This run uses the IHP SG13G2 PDK with a modified .lib file. The gates' delay, capacitance and power values were changed, so the results differ from those of the original IHP SG13G2. The other PDK files (.lef, .gds, wire RC) are unchanged.

==> config.mk <==
export PLATFORM = ihp-sg13g2
export DESIGN_NAME = operand_store_flat
export DESIGN_NICKNAME = d
export VERILOG_FILES = /design/src/rtl/operand_store_if.sv /design/src/rtl/operand_store.sv /design/src/flat_wrapper.sv
export SDC_FILE = /design/constraint.sdc
export NUM_CORES = 1
export LEC_CHECK = 0
export BUFFER_PORTS_ARGS = -buffer_cell sg13g2_buf_2
export CAP_MARGIN = 20
export CORE_ASPECT_RATIO = 1.1
export CORE_UTILIZATION = 30
export CTS_CLUSTER_SIZE = 5
export DETAILED_ROUTE_END_ITERATION = 10
export GPL_TIMING_DRIVEN = 0
export LIB_FILES = /design/modified/sg13g2_stdcell_typ_1p20V_25C.lib
export SLEW_MARGIN = 20
export SYNTH_ARGS = -nofsm -noshare
export SYNTH_HDL_FRONTEND = slang
export SYNTH_SLANG_ARGS = --single-unit
export TNS_END_PERCENT = 5
==> constraint.sdc <==
create_clock -name clock -period 1.6 [get_ports clock]
set_input_delay 0.32 -clock clock [delete_from_list [all_inputs] [get_ports clock]]
set_output_delay 0.32 -clock clock [all_outputs]
set_load 0.01 [all_outputs]
==> src/rtl/operand_store_if.sv <==
// Request/response bundle between the operand-entry controller and operand_store.
// The master drives requests; the store (slave) returns data and stack status.
interface operand_store_if #(
   parameter int n = 17,
   parameter int m = 3
);
   logic         enable;
   logic         mode;
   logic         ReadWrite;
   logic [m-1:0] Address;
   logic [n-1:0] DataIn;
   logic         push;
   logic         pop;
   logic [n-1:0] DataOut;
   logic         valid;
   logic [m:0]   count;
   logic         full;
   logic         empty;
   logic         error;

   modport master (
      output enable, mode, ReadWrite, Address, DataIn, push, pop,
      input  DataOut, valid, count, full, empty, error
   );

   modport slave (
      input  enable, mode, ReadWrite, Address, DataIn, push, pop,
      output DataOut, valid, count, full, empty, error
   );
endinterface

==> src/rtl/operand_store.sv <==
// Shared operand array usable as addressed RAM or as a LIFO stack (Mem[0..count-1]).
// One registered read port feeds DataOut/valid; one write port serves RAM writes and pushes.
module operand_store #(
   parameter int n     = 17,
   parameter int m     = 3,
   parameter int pow2m = 8
) (
   input  logic             clock,
   input  logic             reset,
   operand_store_if.slave   bus
);
   logic [n-1:0] mem [pow2m];
   logic [n-1:0] dout_q;
   logic         valid_q;
   logic [m:0]   count_q;
   logic         error_q;

   logic         full_w, empty_w;
   logic         wr_en, rd_en, err_set;
   logic [m-1:0] wr_addr, rd_addr, top;
   logic [m:0]   cnt_nxt;

   assign full_w  = (count_q == (m+1)'(pow2m));
   assign empty_w = (count_q == '0);
   assign top     = count_q[m-1:0] - 1'b1;

   // Decode one operation per cycle into at most one read and one write of the array.
   always_comb begin
      wr_en   = 1'b0;
      rd_en   = 1'b0;
      err_set = 1'b0;
      wr_addr = bus.Address;
      rd_addr = bus.Address;
      cnt_nxt = count_q;
      if (bus.enable) begin
         if (!bus.mode) begin
            rd_en = bus.ReadWrite;
            wr_en = !bus.ReadWrite;
         end else begin
            case ({bus.push, bus.pop})
               2'b10: begin
                  if (full_w) err_set = 1'b1;
                  else begin
                     wr_en   = 1'b1;
                     wr_addr = count_q[m-1:0];
                     cnt_nxt = count_q + 1'b1;
                  end
               end
               2'b01: begin
                  if (empty_w) err_set = 1'b1;
                  else begin
                     rd_en   = 1'b1;
                     rd_addr = top;
                     cnt_nxt = count_q - 1'b1;
                  end
               end
               2'b11: begin
                  // Replace top: read returns the pre-edge value of the same entry.
                  if (empty_w) err_set = 1'b1;
                  else begin
                     rd_en   = 1'b1;
                     wr_en   = 1'b1;
                     rd_addr = top;
                     wr_addr = top;
                  end
               end
               default: ;
            endcase
         end
      end
   end

   always_ff @(posedge clock) begin
      if (reset) begin
         for (int j = 0; j < pow2m; j++) mem[j] <= '0;
         dout_q  <= '0;
         valid_q <= 1'b0;
         count_q <= '0;
         error_q <= 1'b0;
      end else begin
         if (wr_en) mem[wr_addr] <= bus.DataIn;
         if (rd_en) dout_q <= mem[rd_addr];
         valid_q <= rd_en;
         count_q <= cnt_nxt;
         if (err_set) error_q <= 1'b1;
      end
   end

   assign bus.DataOut = dout_q;
   assign bus.valid   = valid_q;
   assign bus.count   = count_q;
   assign bus.full    = full_w;
   assign bus.empty   = empty_w;
   assign bus.error   = error_q;
endmodule

==> src/flat_wrapper.sv <==
// flat-port wrapper written by rule: the top's interface ports become plain ports
module operand_store_flat 
#(
   parameter int n     = 17,
   parameter int m     = 3,
   parameter int pow2m = 8
)
  (clock, reset, bus_enable, bus_mode, bus_ReadWrite, bus_Address, bus_DataIn, bus_push, bus_pop, bus_DataOut, bus_valid, bus_count, bus_full, bus_empty, bus_error);
  operand_store_if #(.n(n), .m(m)) bus_i ();
  input  logic clock;
  input  logic reset;
  input wire logic [$bits(bus_i.enable)-1:0] bus_enable;
  input wire logic [$bits(bus_i.mode)-1:0] bus_mode;
  input wire logic [$bits(bus_i.ReadWrite)-1:0] bus_ReadWrite;
  input wire logic [$bits(bus_i.Address)-1:0] bus_Address;
  input wire logic [$bits(bus_i.DataIn)-1:0] bus_DataIn;
  input wire logic [$bits(bus_i.push)-1:0] bus_push;
  input wire logic [$bits(bus_i.pop)-1:0] bus_pop;
  output wire logic [$bits(bus_i.DataOut)-1:0] bus_DataOut;
  output wire logic [$bits(bus_i.valid)-1:0] bus_valid;
  output wire logic [$bits(bus_i.count)-1:0] bus_count;
  output wire logic [$bits(bus_i.full)-1:0] bus_full;
  output wire logic [$bits(bus_i.empty)-1:0] bus_empty;
  output wire logic [$bits(bus_i.error)-1:0] bus_error;
  assign bus_i.enable = bus_enable;
  assign bus_i.mode = bus_mode;
  assign bus_i.ReadWrite = bus_ReadWrite;
  assign bus_i.Address = bus_Address;
  assign bus_i.DataIn = bus_DataIn;
  assign bus_i.push = bus_push;
  assign bus_i.pop = bus_pop;
  assign bus_DataOut = bus_i.DataOut;
  assign bus_valid = bus_i.valid;
  assign bus_count = bus_i.count;
  assign bus_full = bus_i.full;
  assign bus_empty = bus_i.empty;
  assign bus_error = bus_i.error;
  operand_store #(.n(n), .m(m), .pow2m(pow2m)) u_core (.clock(clock), .reset(reset), .bus(bus_i));
endmodule
==> ihp-sg13g2_excerpts/config.mk <==
# Excerpt of ihp-sg13g2/config.mk
# The design's config.mk overrides what is set with ?=.
export DONT_USE_CELLS += \
sg13g2_lgcp_1 \
sg13g2_sighold \
sg13g2_slgcp_1 \
sg13g2_dfrbp_2
export MIN_ROUTING_LAYER    ?= Metal2
export MAX_ROUTING_LAYER    ?= Metal5
==> ihp-sg13g2_excerpts/tech.lef <==
# Excerpt of ihp-sg13g2/lef/sg13g2_tech.lef
LAYER Metal1
  TYPE ROUTING ;
  DIRECTION HORIZONTAL ;
  PITCH 0.42 ;
  WIDTH 0.16 ;
END Metal1
LAYER Metal2
  TYPE ROUTING ;
  DIRECTION VERTICAL ;
  PITCH 0.48 ;
  WIDTH 0.20 ;
END Metal2
LAYER Metal3
  TYPE ROUTING ;
  DIRECTION HORIZONTAL ;
  PITCH 0.42 ;
  WIDTH 0.20 ;
END Metal3
LAYER Metal4
  TYPE ROUTING ;
  DIRECTION VERTICAL ;
  PITCH 0.48 ;
  WIDTH 0.20 ;
END Metal4
LAYER Metal5
  TYPE ROUTING ;
  DIRECTION HORIZONTAL ;
  PITCH 0.42 ;
  WIDTH 0.20 ;
END Metal5
# Excerpt of ihp-sg13g2/lef/sg13g2_stdcell.lef
SITE CoreSite
  CLASS CORE ;
  SIZE 0.48 BY 3.78 ;
END CoreSite
==> ihp-sg13g2_excerpts/setRC.tcl <==
# Excerpt of ihp-sg13g2/setRC.tcl
# Resistance in kohm and capacitance in pF, per um of wire. Final timing uses extracted values instead.
set_layer_rc -layer Metal2 -resistance 2.53519E-03 -capacitance 1.69121E-04
set_layer_rc -layer Metal3 -resistance 1.54329E-03 -capacitance 1.82832E-04
set_layer_rc -layer Metal4 -resistance 6.31424E-04 -capacitance 1.66454E-04
set_layer_rc -layer Metal5 -resistance 6.84051E-04 -capacitance 8.57431E-05
set_wire_rc -signal -resistance 2.07259E-03 -capacitance 1.73072E-04
set_wire_rc -clock -resistance 2.48603E-03 -capacitance 1.44812E-04
==> ihp-sg13g2_excerpts/modified/cells.lib <==
/* modified .lib (not the original values) */
/* Excerpt of the modified library that the flow read. It holds, for a selection of cell families,
   the type with the most total area after synthesis of run 1. It also covers part of the worst
   setup path after synthesis of run 1. Delay tables are given for some arcs of that path, cut to
   the rows and columns near its slews and loads. Where several tables fit an arc's edges, the
   slowest sets its delay; tables that set no delay on this path are left out. The other tables are
   samples, cut to their first index points. Everything else is left out. */
/* /design/modified/sg13g2_stdcell_typ_1p20V_25C.lib (modified) */
library (sg13g2_stdcell_typ_1p20V_25C) {
  delay_model : table_lookup;
  capacitive_load_unit (1,pf);
  leakage_power_unit : "1pW";
  time_unit : "1ns";
  voltage_unit : "1V";
  input_threshold_pct_fall : 50;
  input_threshold_pct_rise : 50;
  nom_voltage : 1.2;
  output_threshold_pct_fall : 50;
  output_threshold_pct_rise : 50;
  slew_lower_threshold_pct_fall : 20;
  slew_lower_threshold_pct_rise : 20;
  slew_upper_threshold_pct_fall : 80;
  slew_upper_threshold_pct_rise : 80;
  power_lut_template (POWER_7x7ds1) {
    variable_1 : input_transition_time;
    variable_2 : total_output_net_capacitance;
  }
  lu_table_template (TIMING_DELAY_7x7ds1) {
    variable_1 : input_net_transition;
    variable_2 : total_output_net_capacitance;
  }
  power_lut_template (passive_POWER_7x1ds1) {
    variable_1 : input_transition_time;
  }
  cell (sg13g2_a221oi_1) {
    area : 14.5152;
    cell_leakage_power : 118.392;
    pin (Y) {
      direction : "output";
      function : "!((A1*A2)+(B1*B2)+C1)";
    }
    pin (A1) {
      direction : "input";
      capacitance : 0.00264023;
    }
    pin (A2) {
      direction : "input";
      capacitance : 0.0026722;
    }
    pin (B1) {
      direction : "input";
      capacitance : 0.00260283;
    }
    pin (B2) {
      direction : "input";
      capacitance : 0.00268833;
    }
    pin (C1) {
      direction : "input";
      capacitance : 0.00254175;
    }
  }
  cell (sg13g2_a22oi_1) {
    area : 10.8486;
    pin (Y) {
      direction : "output";
      function : "!((A1*A2)+(B1*B2))";
      timing () {
        related_pin : "B1";
        timing_sense : negative_unate;
        timing_type : combinational;
        when : "(A1 * !A2)";
        cell_fall (TIMING_DELAY_7x7ds1) {
          index_1 ("0.0186, 0.0966");
          index_2 ("0.001, 0.0234, 0.039");
          values ( \
            "0.0310387, 0.104693, 0.155189", \
            "0.0514084, 0.134122, 0.185207" \
          );
        }
      }
    }
    pin (A1) {
      direction : "input";
      capacitance : 0.00276221;
    }
    pin (A2) {
      direction : "input";
      capacitance : 0.00275516;
    }
    pin (B1) {
      direction : "input";
      capacitance : 0.0027037;
    }
    pin (B2) {
      direction : "input";
      capacitance : 0.0026837;
    }
  }
  cell (sg13g2_and2_1) {
    area : 9.072;
    cell_leakage_power : 99.0792;
    pin (X) {
      direction : "output";
      function : "(A*B)";
      timing () {
        related_pin : "A";
        timing_sense : positive_unate;
        timing_type : combinational;
        cell_fall (TIMING_DELAY_7x7ds1) {
          index_1 ("0.0186, 0.0966");
          index_2 ("0.001, 0.0234");
          values ( \
            "0.0710394, 0.141495", \
            "0.113321, 0.185534" \
          );
        }
      }
    }
    pin (A) {
      direction : "input";
      capacitance : 0.00221203;
    }
    pin (B) {
      direction : "input";
      capacitance : 0.00220642;
    }
  }
  cell (sg13g2_buf_1) {
    area : 7.2576;
    cell_leakage_power : 51.849;
    pin (X) {
      direction : "output";
      function : "A";
    }
    pin (A) {
      direction : "input";
      capacitance : 0.00264817;
    }
  }
  cell (sg13g2_buf_2) {
    area : 9.072;
    pin (X) {
      direction : "output";
      function : "A";
      timing () {
        related_pin : "A";
        timing_sense : positive_unate;
        timing_type : combinational;
        cell_rise (TIMING_DELAY_7x7ds1) {
          index_1 ("0.0186, 0.0966");
          index_2 ("0.001, 0.0468, 0.078");
          values ( \
            "0.0521435, 0.117368, 0.158069", \
            "0.0869628, 0.153192, 0.193849" \
          );
        }
      }
    }
    pin (A) {
      direction : "input";
      capacitance : 0.00306453;
    }
  }
  cell (sg13g2_dfrbpq_1) {
    area : 48.9888;
    cell_leakage_power : 413.518;
    pin (Q) {
      direction : "output";
      function : "IQ";
      timing () {
        related_pin : "CLK";
        timing_sense : non_unate;
        timing_type : rising_edge;
        cell_rise (TIMING_DELAY_7x7ds1) {
          index_1 ("0.0186, 0.0966");
          index_2 ("0.001, 0.0234, 0.039");
          values ( \
            "0.157875, 0.223772, 0.267521", \
            "0.195822, 0.262299, 0.306165" \
          );
        }
      }
    }
    pin (CLK) {
      direction : "input";
      capacitance : 0.00243732;
      internal_power () {
        rise_power (passive_POWER_7x1ds1) {
          index_1 ("0.0186, 0.0966, 0.174");
          values ( \
            "0.00751182, 0.00724914, 0.00726709" \
          );
        }
      }
    }
    pin (D) {
      direction : "input";
      capacitance : 0.00124927;
    }
    pin (RESET_B) {
      direction : "input";
      capacitance : 0.00447626;
    }
    ff (IQ,IQN) {
      clear : "RESET_B'";
      clocked_on : "CLK";
      next_state : "D";
    }
  }
  cell (sg13g2_inv_1) {
    area : 5.4432;
    cell_leakage_power : 30.8716;
    pin (Y) {
      direction : "output";
      function : "!(A)";
      timing () {
        related_pin : "A";
        timing_sense : negative_unate;
        timing_type : combinational;
        cell_rise (TIMING_DELAY_7x7ds1) {
          index_1 ("0.0186, 0.0966, 0.174");
          index_2 ("0.001, 0.0234");
          values ( \
            "0.0168631, 0.0696155", \
            "0.0326634, 0.104451", \
            "0.0405566, 0.132045" \
          );
        }
      }
    }
    pin (A) {
      direction : "input";
      capacitance : 0.00329757;
    }
  }
  cell (sg13g2_mux2_1) {
    area : 18.144;
    cell_leakage_power : 130.56;
    pin (X) {
      direction : "output";
      function : "(!S*A0)+(S*A1)";
      timing () {
        related_pin : "S";
        timing_sense : negative_unate;
        timing_type : combinational;
        when : "(A0 * !A1)";
        cell_fall (TIMING_DELAY_7x7ds1) {
          index_1 ("0.0186, 0.0966");
          index_2 ("0.001, 0.0234");
          values ( \
            "0.108113, 0.159654", \
            "0.134154, 0.185638" \
          );
        }
      }
      internal_power () {
        related_pin : "S";
        rise_power (POWER_7x7ds1) {
          index_1 ("0.0186, 0.0966, 0.174");
          index_2 ("0.001, 0.0234");
          values ( \
            "0.00816909, 0.00851163", \
            "0.00808689, 0.00841206", \
            "0.00805881, 0.00832026" \
          );
        }
      }
    }
    pin (A0) {
      direction : "input";
      capacitance : 0.0025303;
    }
    pin (A1) {
      direction : "input";
      capacitance : 0.002625;
    }
    pin (S) {
      direction : "input";
      capacitance : 0.00459578;
    }
  }
  cell (sg13g2_nand2_1) {
    area : 7.2576;
    cell_leakage_power : 53.6221;
    pin (Y) {
      direction : "output";
      function : "!(A*B)";
    }
    pin (A) {
      direction : "input";
      capacitance : 0.00253962;
    }
    pin (B) {
      direction : "input";
      capacitance : 0.00262075;
    }
  }
  cell (sg13g2_nand3_1) {
    area : 9.072;
    pin (Y) {
      direction : "output";
      function : "!(A*B*C)";
      timing () {
        related_pin : "B";
        timing_sense : negative_unate;
        timing_type : combinational;
        cell_rise (TIMING_DELAY_7x7ds1) {
          index_1 ("0.0186, 0.0966, 0.174");
          index_2 ("0.001, 0.0234");
          values ( \
            "0.0280603, 0.0884405", \
            "0.0541946, 0.129602", \
            "0.0685238, 0.162835" \
          );
        }
      }
    }
    pin (A) {
      direction : "input";
      capacitance : 0.0025342;
    }
    pin (B) {
      direction : "input";
      capacitance : 0.00264835;
    }
    pin (C) {
      direction : "input";
      capacitance : 0.00262167;
    }
  }
  cell (sg13g2_nor2b_1) {
    area : 9.072;
    cell_leakage_power : 53.4058;
    pin (Y) {
      direction : "output";
      function : "!(A+!B_N)";
      timing () {
        related_pin : "A";
        timing_sense : negative_unate;
        timing_type : combinational;
        cell_rise (TIMING_DELAY_7x7ds1) {
          index_1 ("0.0186, 0.0966");
          index_2 ("0.001, 0.0234, 0.039");
          values ( \
            "0.0430928, 0.205067, 0.315072", \
            "0.07107, 0.248099, 0.358244" \
          );
        }
      }
      internal_power () {
        related_pin : "B_N";
        rise_power (POWER_7x7ds1) {
          index_1 ("0.0186, 0.0966");
          index_2 ("0.001, 0.0234, 0.039");
          values ( \
            "0.0038856, 0.00403455, 0.00402391", \
            "0.00379687, 0.00398753, 0.00407096" \
          );
        }
      }
    }
    pin (A) {
      direction : "input";
      capacitance : 0.00295271;
    }
    pin (B_N) {
      direction : "input";
      capacitance : 0.00228859;
    }
  }
  cell (sg13g2_o21ai_1) {
    area : 9.072;
    cell_leakage_power : 58.2544;
    pin (Y) {
      direction : "output";
      function : "!((A1+A2)*B1)";
      timing () {
        related_pin : "A1";
        timing_sense : negative_unate;
        timing_type : combinational;
        cell_rise (TIMING_DELAY_7x7ds1) {
          index_1 ("0.0186, 0.0966");
          index_2 ("0.001, 0.0234");
          values ( \
            "0.0755309, 0.252699", \
            "0.107744, 0.289316" \
          );
        }
      }
    }
    pin (A1) {
      direction : "input";
      capacitance : 0.00300068;
    }
    pin (A2) {
      direction : "input";
      capacitance : 0.00297313;
    }
    pin (B1) {
      direction : "input";
      capacitance : 0.00285657;
    }
  }
  cell (sg13g2_or4_1) {
    area : 14.5152;
    cell_leakage_power : 79.4298;
    pin (X) {
      direction : "output";
      function : "(A+B+C+D)";
      timing () {
        related_pin : "A";
        timing_sense : positive_unate;
        timing_type : combinational;
        cell_rise (TIMING_DELAY_7x7ds1) {
          index_1 ("0.0186, 0.0966");
          index_2 ("0.001, 0.0234");
          values ( \
            "0.0506625, 0.102893", \
            "0.0829725, 0.135089" \
          );
        }
      }
    }
    pin (A) {
      direction : "input";
      capacitance : 0.00287251;
    }
    pin (B) {
      direction : "input";
      capacitance : 0.00277184;
    }
    pin (C) {
      direction : "input";
      capacitance : 0.00273547;
    }
    pin (D) {
      direction : "input";
      capacitance : 0.00264434;
    }
  }
  cell (sg13g2_tiehi) {
    area : 7.2576;
    cell_leakage_power : 39.4849;
    pin (L_HI) {
      direction : "output";
      function : "1";
    }
  }
  cell (sg13g2_xnor2_1) {
    area : 14.5152;
    cell_leakage_power : 112.965;
    pin (Y) {
      direction : "output";
      function : "!(A^B)";
      timing () {
        related_pin : "A";
        timing_sense : non_unate;
        timing_type : combinational;
        cell_rise (TIMING_DELAY_7x7ds1) {
          index_1 ("0.0186, 0.0966, 0.174");
          index_2 ("0.001, 0.0234");
          values ( \
            "0.0462367, 0.158453", \
            "0.0696471, 0.185796", \
            "0.0841901, 0.209412" \
          );
        }
      }
    }
    pin (A) {
      direction : "input";
      capacitance : 0.00444121;
    }
    pin (B) {
      direction : "input";
      capacitance : 0.00401976;
    }
  }
}
(results with the modified .lib)
== The excerpt's cells in the synthesized netlist of run 1 ==
Instances and area
  dfrbpq_1: number 159, area 7789.2 um^2
  mux2_1: number 164, area 2975.6 um^2
  nor2b_1: number 174, area 1578.5 um^2
  a221oi_1: number 45, area 653.2 um^2
  buf_1: number 56, area 406.4 um^2
  nand2_1: number 35, area 254.0 um^2
  buf_2: number 24, area 217.7 um^2
  o21ai_1: number 20, area 181.4 um^2
  or4_1: number 12, area 174.2 um^2
  nand3_1: number 14, area 127.0 um^2
  a22oi_1: number 11, area 119.3 um^2
  xnor2_1: number 7, area 101.6 um^2
  and2_1: number 7, area 63.5 um^2
  inv_1: number 8, area 43.5 um^2
  tiehi: number 1, area 7.3 um^2
  other types (14): number 101, area 1012.4 um^2
  total: number 838, area 15705.0 um^2

== Slew, load and delay along the worst setup path after synthesis of run 1 ==
Ideal clock, no wire load.
Start of the path
  path type: in2reg
  input arrival: 0.3200 ns
Arc by arc
  buf_2: arc A->X, edge in and out rise->rise, input transition 0.0000 ns, load 0.0226 pF, arc delay 0.0745 ns
  and3_1: arc B->X, edge in and out rise->rise, input transition 0.0525 ns, load 0.0027 pF, arc delay 0.1488 ns
  buf_1: arc A->X, edge in and out rise->rise, input transition 0.0398 ns, load 0.0160 pF, arc delay 0.0957 ns
  and2_1: arc B->X, edge in and out rise->rise, input transition 0.0696 ns, load 0.0028 pF, arc delay 0.1219 ns
  a22oi_1: arc B1->Y, edge in and out rise->fall, input transition 0.0339 ns, load 0.0047 pF, arc delay 0.0475 ns
  and2_1: arc A->X, edge in and out fall->fall, input transition 0.0495 ns, load 0.0026 pF, arc delay 0.0929 ns
  buf_1: arc A->X, edge in and out fall->fall, input transition 0.0258 ns, load 0.0102 pF, arc delay 0.0729 ns
  nand3_1: arc B->Y, edge in and out fall->rise, input transition 0.0384 ns, load 0.0031 pF, arc delay 0.0408 ns
  buf_2: arc A->X, edge in and out rise->rise, input transition 0.0450 ns, load 0.0356 pF, arc delay 0.1134 ns
  buf_2: arc A->X, edge in and out rise->rise, input transition 0.0769 ns, load 0.0464 pF, arc delay 0.1435 ns
  mux2_1: arc S->X, edge in and out rise->fall, input transition 0.0964 ns, load 0.0013 pF, arc delay 0.1347 ns
At the end point
  arrival time: 1.4066 ns
  required time: 1.4795 ns
  path slack: 0.0729 ns

(results with the modified .lib)
==> results.md, run 1 <==
Timing:
- The number of setup violations in the final report is 11.
- The count of final max-slew check failures is 0.
- Setup repair after global routing could not meet its margin everywhere.
- Hold timing on the final database bottoms out at a slack of 227 ps.
- The minimum clock period is 1610 ps.
- The max-fanout violation count is 1.
- Of the available clock period, the critical path in the final layout requires 1.01.
- After layout, the worst setup slack is -13.8 ps.
- At the pin with the least slew margin, the transition time is 324 ps.
- The relative slew slack is 0.871.
- The maximum clock frequency is 0.620 GHz.
- The number of failing hold endpoints at the final stage came to 0.
- The worst clock skew on the final layout is 7.65 ps.

Pwr:
- The net switching share of the total power is 0.228.
- The reported net switching power is 1810 uW.
- The internal portion of the total power is 6130 uW.
- The worst vdd rail ir drop is 5870 uV.
- The share of total power in combinational logic is 0.088.
- The share of total power dissipated in sequential elements is 0.474.
- For this design the static power due to leakage is 1.39 uW.
- The total power density per cell area is 384 nW/um2.
- The design draws 7940 uW.
- The clock share of power is 0.438.

Global route:
- Global routing finished with a remaining overflow of 0.
- The via count of the first global-routing pass was 7227.
- Entering global routing, the biggest net connects 17 pins.
- The initial antenna violation count is 0.
- In the global route stage, overall resource usage came out at 0.0692.
- The first global-routing pass estimated 54100 um of wire.

Route:
- The routed wire length on Metal4 is 1840 um.
- The Metal3 routed wirelength is 15000 um.
- The number of antenna-violating nets in the routed design is 0.
- Dividing the detail-routed wire length by the instance count gives 31.6 um.
- The routed length on Metal2 is 20300 um.
- Dividing the detail-routed via count by the number of cells gives 6.07.
- The overall via count from detail_route is 7148.
- For this run, design rule violations remaining after detail routing come to 0.
- The final layout contains routed wiring with a total length of 37200 um.
- Routed signal wires occupy layers up through Metal5.
- The first TritonRoute pass finished after 5 iterations.
- The number of violations reported at the end of detailed-routing iteration 0 is 497.

Floorplan:
- The total die area is 69600 um2.
- The core footprint is 51800 um2.
- The total number of placement rows is 63.
- Tap insertion was completed with 0 tapcells.
- The top-level I/O count is 52.
- The floorplan die height is 275 um.
- The initial standard-cell utilization of the core is 0.303.
- The overall die width is 253 um.

Yosys:
- The summed instance area of the synthesized netlist is 15700 um2.
- The number of library cell types mapped by synthesis is 29.
- The mean area per synthesized cell is 18.7 um2.
- The share of the Yosys chip area taken by registers is 0.496.
- Counting flops and latches in the post-synthesis netlist gives 159.
- Synthesis produced 838 cells.
- The yosys synthesis warning count is 1.

Worst setup path:
- The worst setup path is captured at a flip-flop.
- The signal arrival time at the worst endpoint is 1860 ps.
- Of all nets on the critical path, the largest fanout is 8.
- Walking the worst path, the cells encountered are buf_8 -> buf_16 -> o21ai_1 -> o21ai_1 -> buf_2 -> a22oi_1 -> and2_1 -> buf_2 -> nand4_1 -> buf_4 -> buf_8 -> buf_16 -> mux2_1.
- The worst setup path is launched from a flip-flop.
- The slowest stage of the critical path is the dfrbpq_2 cell.
- The delay contributed by the slowest stage of the critical path is 200 ps.
- The startpoint-to-endpoint class of the critical path is reg2reg.
- The critical path required time is 1840 ps.

Clocking:
- Clock latency on the worst-skew pair, taken at its later pin, is 360 ps.
- In this run, post-CTS hold repair placed 0 buffers.
- CTS saw 159 sinks.
- After clock tree synthesis, the clock-pin slew on the worst setup and hold paths is 20 ps.
- Counting the buffers created by CTS gives 49.
- The maximum clock path buffer count is 3.
- The clock tree from TritonCTS is built.
- CTS built an H-tree with a depth of 5.
- The root buffer cell is buf_8.

Place:
- At the end of routability-driven placement, the weighted congestion stood at 0.469.
- The placed wire-length estimate after detailed placement is 27300 um.
- The quantity of I/O buffers inserted on ports is 29.

Flow run:
- The count of maximum capacitance violations is 0.

Finish:
- Of the cells placed in the final design, the portion with a size suffix greater than 1 is 0.164.
- The number of inserted diodes is 0.
- Compared with the post-synthesis result, the final layout area differs by 31.8%.
- At the end of the flow, the number of nets in the layout was 1206.
- The number of fill cells in the layout is 3113.

Min path:
- The path class of the lowest-slack min-delay path is in2reg.

Outcome:
- The checks that failed: fanout limit, setup timing.
- The flow ran to the end, but the final reports show violations.
metal layers:
metal   vias to the layer above  global-route usage
Metal5                        -                   0
Metal2                     3336               0.180
Metal4                        3             0.00279
Metal3                      242               0.103
Metal1                     3567                   -
layout make-up:
type / count / area [um2] / area share
buffer: 88 / 1170 / 0.0564
tie: 159 / 1150 / 0.0557
multi-input combinational: 577 / 7080 / 0.342
sequential: 159 / 7800 / 0.377
clock buffer: 50 / 1510 / 0.0730
timing repair buffer: 137 / 1950 / 0.0940
inverter: 8 / 43.5 / 0.00210
path summary, 6_finish.rpt:
path | cells past startpoint | from | end | slack (ps)
max | 13 | u_core.bus.count[1]$_SDFFE_PP0P_ | u_core.mem[2][10]$_SDFFCE_PN0P_ | -10
max reg2reg | 13 | u_core.bus.count[1]$_SDFFE_PP0P_ | u_core.mem[2][10]$_SDFFCE_PN0P_ | -10
min reg2reg | 2 | u_core.bus.error$_SDFFE_PP0P_ | u_core.bus.error$_SDFFE_PP0P_ | 280
min | 2 | bus_DataIn[10] | u_core.mem[1][10]$_SDFFCE_PN0P_ | 230
flip-flops by register name (all words and copies together), names as in the netlist:
signal              flops
u_core.bus.DataOut     17
u_core.bus.error        1
u_core.bus.valid        1
u_core.bus.count        4
u_core.mem            136
what timing repair did:
item	in CTS	in global routing
setup endpoints to repair	154	133
gates resized for setup	125	52
setup buffers	29	28
pin swaps	29	28
per-stage QoR:
stage	setup WS [ps]	setup TNS (ps)	utilization	std cells	area (um2)
final	-13.8	-51.2	0.400	1178	20700
after global routing	-103	-5280	0.400	1178	20700
after CTS	-19.6	-89.5	0.384	1152	19900
after detailed placement	-840	-42750	0.338	1078	17500
after global placement	-319	-11260	0.331	1025	17100
after floorplan	72.9	0	-	996	16900
synthesized netlist by cell type:
cell type / n / share of area
xnor2_1: 7 / 0.0065
a22oi_1: 11 / 0.0076
nor2b_1: 174 / 0.10
or4_1: 12 / 0.011
inv_1: 8 / 0.0028
nor4_1: 2 / 0.0014
nand2b_1: 11 / 0.0064
nand3_1: 14 / 0.0081
buf_1: 56 / 0.026
o21ai_1: 20 / 0.012
and2_1: 7 / 0.0040
nand3b_1: 1 / 0.00081
nor3_2: 1 / 0.0010
buf_2: 24 / 0.014
buf_4: 11 / 0.010
buf_8: 2 / 0.0030
nand2_1: 35 / 0.016
dfrbpq_1: 159 / 0.50
a21oi_1: 9 / 0.0052
tiehi: 1 / 0.00046
nor2_1: 38 / 0.018
a221oi_1: 45 / 0.042
or2_1: 1 / 0.00058
nand4_1: 8 / 0.0055
a21o_1: 4 / 0.0032
mux2_1: 164 / 0.19
or3_1: 7 / 0.0057
nor3_1: 4 / 0.0023
and3_1: 2 / 0.0016
worst max-delay path: cells and delay by family, from the launching register on:
kind            cells  cell delay, ps
simple gates        2             280
mux                 1             110
flops               1             200
buf+inv             7             590
compound gates      3             290
cell usage in the layout, fill, tap and decap left out, types with 6 or more instances in the layout:
master    instances
nor2b_1         173
mux2_1          164
tiehi           159
dfrbpq_1        155
buf_1            96
buf_2            61
buf_8            61
a221oi_1         45
buf_16           36
nor2_1           34
nand2_1          34
buf_4            21
o21ai_1          20
nand3_1          14
or4_1            12
nand2b_1         11
a22oi_1          11
a21oi_1           9
inv_1             8
nand4_1           8
or3_1             7
xnor2_1           7
and2_1            6
cells by family after synthesis:
| family | share of synthesized area |
|---|---|
| mux | 0.189 |
| xor+xnor | 0.00647 |
| other cells | 0.000462 |
| buf+inv | 0.0557 |
| simple gates | 0.183 |
| flops | 0.496 |
| compound gates | 0.0692 |
power by group through the flow:
stage               clock network, uW  logic (uW)  registers (uW)
floorplan                           0         350            3780
global placement                    0         519            3780
detailed placement                  0         555            3790
CTS                              3500         634            3760
global route                     3690         763            3760
finish                           3480         701            3760
Note: power is estimated with default switching activity, not from simulation.
==> run 2: changes to the inputs <==
- BUFFER_PORTS_ARGS: -buffer_cell sg13g2_buf_2 -> unset
- DONT_BUFFER_PORTS: unset -> 1
- RECOVER_POWER: unset -> 25
- REMOVE_ABC_BUFFERS: unset -> 1
(results with the modified .lib)
==> results.md, run 2 (synthesis results as in run 1) <==
Route:
- The total wire length is 34000 um (was 37200 um).
- The per-cell via count in the routed design is 6.13 (was 6.07).
- The routed wire length on Metal4 was 1210 um (was 1840 um).
- The number of violations reported at the end of detailed-routing iteration 0 is 502 (was 497).
- The average detailed-routed wire length per instance is 32.2 um (was 31.6 um).
- The Metal3 routed wirelength is 15200 um (was 15000 um).
- The number of antenna-violating nets in the routed design was 0 (unchanged).
- The detailed-route DRC error count is 0 (unchanged).
- The overall via count from detail_route came to 6488 (was 7148).
- The routed length on Metal2 is 17600 um (was 20300 um).
- The detailed-routing iteration count for the pre-antenna-repair pass is 5 (unchanged).

Worst setup path:
- The startpoint-to-endpoint class of the critical path is reg2reg (unchanged).
- The signal arrival time at the worst endpoint is 1850 ps (was 1860 ps).
- The kind of capture point of the worst setup path is a flip-flop (unchanged).
- The end of the worst register-to-register path was u_core.mem[1][3]$_SDFFCE_PN0P_ (was u_core.mem[2][10]$_SDFFCE_PN0P_).
- The slack of the worst reg-to-reg path was -10 ps (about the same).
- The worst-path maximum fanout came to 8 (unchanged).
- The number of cells on the worst reg-to-reg path is 12 (was 13).
- The type of origin of the critical path was a flip-flop (unchanged).
- The critical register-to-register path startpoint is u_core.bus.count[0]$_SDFFE_PP0P_ (was u_core.bus.count[1]$_SDFFE_PP0P_).
- The critical path required time is 1840 ps (about the same).

Timing:
- The maximum clock frequency was 0.620 GHz (about the same).
- The number of setup violations in the final report is 5 (was 11).
- The slew at the pin with the worst max-slew slack came to 370 ps (was 324 ps).
- The worst clock skew on the final layout is 24.2 ps (was 7.65 ps).
- The worst path setup slack after routing is -12.5 ps (was -13.8 ps).
- The minimum hold slack is 20.8 ps (was 227 ps).
- RSZ-0062 raised after global routing: true (unchanged).
- The count of final max-slew check failures was 0 (unchanged).
- The minimum clock period is 1610 ps (about the same).
- The fraction of the cycle the final worst path needs was 1.01 (about the same).
- The relative slew slack was 0.852 (was 0.871).
- The max-fanout violation count came to 1 (unchanged).
- The number of failing hold endpoints at the final stage came to 0 (unchanged).

Clocking:
- The clock tree from TritonCTS is built (unchanged).
- The maximum clock path buffer count is 3 (unchanged).
- The register clock-pin slew on the reported worst setup and hold paths is 20 ps (about the same).
- The root buffer cell is buf_8 (unchanged).
- The TritonCTS buffer count came to 49 (unchanged).
- The insertion delay to the later sink of the worst-skew pair was 380 ps (was 360 ps).
- The number of sinks on the clock net is 159 (unchanged).
- The number of levels in the clock H-tree came to 5 (unchanged).

Floorplan:
- The number of well-tap cells placed is 0 (unchanged).
- The core footprint came to 51800 um2 (unchanged).
- The total number of placement rows is 63 (unchanged).
- The total die area is 69600 um2 (unchanged).
- The initial standard-cell utilization of the core is 0.303 (unchanged).
- The floorplan die height is 275 um (unchanged).
- The top-level I/O count is 52 (unchanged).
- The overall die width is 253 um (unchanged).

Min path:
- The path class of the lowest-slack min-delay path is in2reg (unchanged).
- The launch point of the worst hold path is reset (was bus_DataIn[10]).
- The worst hold endpoint is u_core.bus.error$_SDFFE_PP0P_ (was u_core.mem[1][10]$_SDFFCE_PN0P_).
- The cell depth of the worst min-delay path is 1 (was 2).

Place:
- The instance area after placement is 16400 um2 (was 17500 um2).
- The quantity of I/O buffers inserted on ports was 0 (was 29).
- The placer congestion estimate is 0.483 (was 0.469).
- The placed wire-length estimate after detailed placement was 22400 um (was 27300 um).

Finish:
- The layout net count came to 1081 (was 1206).
- The synthesis-to-layout area growth is 20.5% (was 31.8%).
- The most common cell after layout, fill and taps aside is nor2b_1 (unchanged).
- Commonest non-fill, non-tap cells in the layout: 173 x nor2b_1, 164 x mux2_1, 159 x tiehi (unchanged).
- The share of post-route cells with drive strength above 1 was 0.117 (was 0.164).
- The final standard cell area without fillers is 18900 um2 (was 20700 um2).
- The register with the most flip-flops is u_core.mem (unchanged).
- The number of flip-flops in the largest register is 136 (unchanged).

Global route:
- The pin count of the biggest net entering global routing came to 145 (was 17).
- The initial antenna violation count is 0 (unchanged).
- The global-route wire length before repair is 49400 um (was 54100 um).
- The overall routing resource usage was 0.0633 (was 0.0692).
- The global route total overflow is 0 (unchanged).
- The via count of the first global-routing pass is 6486 (was 7227).

Pwr:
- The total power density per cell area is 410 nW/um2 (was 384 nW/um2).
- The worst vdd rail ir drop is 8440 uV (was 5870 uV).
- The static leakage is 1.46 uW (was 1.39 uW).

Outcome:
- Failing checks: fanout limit, setup timing (unchanged).
- Result of the run: complete, but fails checks (unchanged).

Flow run:
- The count of maximum capacitance violations was 0 (unchanged).
run 2: cell count changes in the layout (fill, tap and decap cells not counted), sizes merged:
cell / delta
antennanp: +5
dlygate4sd3: +7
buf: -132
run 2: area by class of cell:
type	count	area, um2
Fill cell	3233	32900
Sequential cell	159	7790
Multi-Input combinational cell	577	7060
Clock buffer	50	1510
Timing Repair Buffer	100	1320
Tie cell	159	1150
Inverter	8	45.4
Antenna cell	5	27.2
run 2: critical path: stages, from the launching register on:
cell and delay [ps]:
dfrbpq_2 180, buf_8 80, buf_16 70, nor3_2 110, buf_2 120, buf_1 90, nand3_1 80, a21o_1 100
and2_1 130, nand3_1 70, buf_4 150, buf_4 160, mux2_1 140
run 2: power breakdown:
group,internal (uW),switching (uW)
sequential,3730,30.1
clock,2110,1410
combinational,193,273
run 2: worst max path at each step:
stage,startpoint,end,slack [ps],cells after the start
6_report,u_core.bus.count[0]$_SDFFE_PP0P_,u_core.mem[1][3]$_SDFFCE_PN0P_,-10,12
5_1_grt,u_core.bus.count[0]$_SDFFE_PP0P_,u_core.mem[1][3]$_SDFFCE_PN0P_,-120,11
4_1_cts,u_core.bus.count[3]$_SDFFE_PP0P_,u_core.mem[1][3]$_SDFFCE_PN0P_,-20,9
3_5_place_dp,u_core.bus.count[0]$_SDFFE_PP0P_,u_core.mem[6][15]$_SDFFCE_PN0P_,-900,10
3_3_place_gp,bus_pop,u_core.bus.DataOut[8]$_SDFFE_PP0P_,-3850,5
2_1_floorplan,bus_pop,u_core.bus.DataOut[16]$_SDFFE_PP0P_,-1950,5
run 2: repair_timing:
action / in CTS / in global routing
endpoints found under the setup margin: 153 / 142
hold buffers: 0 / 7
resized for setup: 67 / 44
endpoints found under the hold margin: 0 / 31
pin swaps: 19 / 12
setup buffers: 31 / 5
run 2: routing by layer:
| metal | vias up | global-route usage | part of all wire |
|---|---|---|---|
| Metal2 | 3005 | 0.155 | 0.52 |
| Metal4 | 2 | 0.00118 | 0.036 |
| Metal3 | 177 | 0.102 | 0.45 |
| Metal5 | - | 0 | 0.000059 |
| Metal1 | 3304 | - | - |
run 2: metrics by stage:
stage                     instances  setup TNS [ps]  power, uW  utilization  setup WS [ps]
after floorplan                 903          -55780       4080            -          -1950
after global placement          903         -214300       4210        0.309          -3850
after detailed placement        962          -77490       4190        0.318           -895
after CTS                      1042           -31.7       7730        0.356          -15.4
after global routing           1053           -4250       8020        0.365           -123
final                          1058           -28.4       7760        0.365          -12.5
==> run 3: changes to the inputs <==
- MAX_ROUTING_LAYER: unset -> Metal4
(results with the modified .lib)
==> results.md, run 3 (synthesis results as in run 1) <==
Outcome:
- Result of the run: complete, but fails checks (unchanged).
- Failing checks: fanout limit, setup timing (unchanged).

Finish:
- The synthesis-to-layout area growth was 20.2% (was 20.5%).
- The number of standard cells in the layout, taps in and fillers out is 1050 (was 1058).
- The share of post-route cells with drive strength above 1 is 0.119 (was 0.117).
- The register with the most flip-flops is u_core.mem (unchanged).
- The number of flip-flops in the largest register is 136 (unchanged).
- The number of inserted diodes is 0 (was 5).
- The most common cell after layout, fill and taps aside is nor2b_1 (unchanged).
- The final standard cell area without fillers is 18900 um2 (about the same).
- The number of fill cells in the layout is 3223 (was 3233).
- Commonest non-fill, non-tap cells in the layout: 173 x nor2b_1, 164 x mux2_1, 159 x tiehi (unchanged).
- The layout net count came to 1078 (was 1081).

Worst setup path:
- The kind of capture point of the worst setup path is a flip-flop (unchanged).
- The startpoint-to-endpoint class of the critical path is reg2reg (unchanged).
- The critical path required time came to 1840 ps (about the same).
- The signal arrival time at the worst endpoint is 1850 ps (about the same).
- The delay contributed by the slowest stage of the critical path is 180 ps (about the same).
- The slowest library cell on the worst path is dfrbpq_2 (unchanged).
- The type of origin of the critical path is a flip-flop (unchanged).
- Cell chain of the critical path: buf_8 -> buf_16 -> nor3_2 -> buf_2 -> buf_1 -> nand3_1 -> a21o_1 -> and2_1 -> nand3_1 -> buf_4 -> buf_4 -> mux2_1 (unchanged).
- The worst-path maximum fanout is 8 (unchanged).

Place:
- The quantity of I/O buffers inserted on ports is 0 (unchanged).
- The placer congestion estimate is 0.596 (was 0.483).
- The post-placement cell count came to 962 (unchanged).
- The placed wire-length estimate after detailed placement is 22400 um (unchanged).
- The instance area after placement is 16400 um2 (unchanged).

Pwr:
- The static leakage was 1.46 uW (about the same).
- The worst vdd rail ir drop is 8410 uV (was 8440 uV).
- The total power density per cell area is 410 nW/um2 (about the same).

Route:
- The detailed-route DRC error count is 0 (unchanged).
- The overall via count from detail_route is 6540 (was 6488).
- The number of violations reported at the end of detailed-routing iteration 0 was 495 (was 502).
- The per-cell via count in the routed design is 6.23 (was 6.13).
- The average detailed-routed wire length per instance is 32.2 um (about the same).
- The detailed-routing iteration count for the pre-antenna-repair pass is 4 (was 5).
- The number of antenna-violating nets in the routed design is 0 (unchanged).
- The total wire length is 33800 um (was 34000 um).

Timing:
- The number of failing hold endpoints at the final stage is 0 (unchanged).
- The count of final max-slew check failures is 0 (unchanged).
- RSZ-0062 raised after global routing: true (unchanged).
- The fraction of the cycle the final worst path needs is 1.00 (was 1.01).
- The maximum clock frequency is 0.623 GHz (was 0.620 GHz).
- The relative slew slack is 0.846 (was 0.852).
- The worst path setup slack after routing is -5.99 ps (was -12.5 ps).
- The minimum clock period is 1610 ps (about the same).
- The slew at the pin with the worst max-slew slack is 385 ps (was 370 ps).
- The number of setup violations in the final report was 2 (was 5).
- The max-fanout violation count came to 1 (unchanged).
- The worst clock skew on the final layout is 17.4 ps (was 24.2 ps).

Clocking:
- The TritonCTS buffer count is 49 (unchanged).
- The clock tree from TritonCTS is built (unchanged).
- The maximum clock path buffer count is 3 (unchanged).
- The number of levels in the clock H-tree is 5 (unchanged).
- The number of sinks on the clock net is 159 (unchanged).
- The register clock-pin slew on the reported worst setup and hold paths is 20 ps (about the same).
- The root buffer cell is buf_8 (unchanged).
- The insertion delay to the later sink of the worst-skew pair is 370 ps (was 380 ps).

Floorplan:
- The core footprint is 51800 um2 (unchanged).
- The floorplan die height is 275 um (unchanged).
- The top-level I/O count is 52 (unchanged).
- The total die area is 69600 um2 (unchanged).
- The number of well-tap cells placed is 0 (unchanged).
- The initial standard-cell utilization of the core was 0.303 (unchanged).
- The overall die width came to 253 um (unchanged).
- The total number of placement rows is 63 (unchanged).

Flow run:
- The count of maximum capacitance violations came to 0 (unchanged).

Global route:
- The pin count of the biggest net entering global routing came to 145 (unchanged).
- The Metal2 track utilization from global routing is 0.156 (was 0.155).
- The Metal4 usage in global routing is 0.00118 (unchanged).
- The global route total overflow is 0 (unchanged).
- The via count of the first global-routing pass is 6538 (was 6486).
- The Metal3 usage is 0.102 (about the same).
- The global-route wire length before repair is 49500 um (was 49400 um).
- The initial antenna violation count is 0 (unchanged).
- The overall routing resource usage is 0.0878 (was 0.0633).
- The busiest layer in global routing is Metal2 (unchanged).

Min path:
- The path class of the lowest-slack min-delay path is in2reg (unchanged).
==> run 3: repair_timing <==
| action | CTS | global route |
|---|---|---|
| pin swaps | 19 | 14 |
| setup buffers | 31 | 8 |
| gates resized for setup | 67 | 45 |
| hold buffers | 0 | 2 |
| setup endpoints to repair | 153 | 146 |
| hold endpoints to repair | 0 | 2 |
==> run 3: final timing paths <==
path                               startpoint  slack [ps]  cells past startpoint                        endpoint
max          u_core.bus.count[0]$_SDFFE_PP0P_          -6                     12  u_core.mem[1][3]$_SDFFCE_PN0P_
min reg2reg     u_core.bus.error$_SDFFE_PP0P_         300                      2   u_core.bus.error$_SDFFE_PP0P_
min                                     reset          20                      1   u_core.bus.error$_SDFFE_PP0P_
max reg2reg  u_core.bus.count[0]$_SDFFE_PP0P_          -6                     12  u_core.mem[1][3]$_SDFFCE_PN0P_
==> run 3: worst max-delay path, delay by kind of cell (launching register included) <==
family,cells,cell delay [ps]
and+or+nand+nor,4,380
AOI/OAI and AO/OA,1,100
muxes,1,140
buffers and inverters,6,670
DFF,1,180
==> run 3: through the flow <==
stage / worst slack [ps] / hold slack, ps / setup TNS [ps] / utilization / power [uW]
2_1_floorplan: -1950 / 272 / -55780 / - / 4080
5_1_grt: -113 / 0.998 / -4250 / 0.365 / 8010
6_report: -5.99 / 19.9 / -6.16 / 0.365 / 7750
3_5_place_dp: -895 / 303 / -77490 / 0.318 / 4190
3_3_place_gp: -3850 / 300 / -214300 / 0.309 / 4210
4_1_cts: -15.4 / 17.6 / -31.7 / 0.356 / 7730
==> run 3: layout make-up <==
type	count	area, um2	share of cell area
tie cells	159	1150	0.0611
repair buffers	97	1320	0.0698
clock buffers	50	1510	0.0800
inverters	8	45.4	0.00240
flip-flops and latches	159	7790	0.413
multi-input cells	577	7060	0.374
==> run 3: where the power goes <==
group          switching, uW  internal (uW)  total (uW)
sequential              30.0           3730        3760
combinational            266            192         459
clock                   1410           2110        3530
==> run 3: metal layers <==
| metal | wire, um | vias to the layer above | part of all wire |
|---|---|---|---|
| Metal5 | 0 | - | 0 |
| Metal2 | 17100 | 3029 | 0.50 |
| Metal1 | - | 3299 | - |
| Metal3 | 15200 | 212 | 0.45 |
| Metal4 | 1480 | 0 | 0.044 |
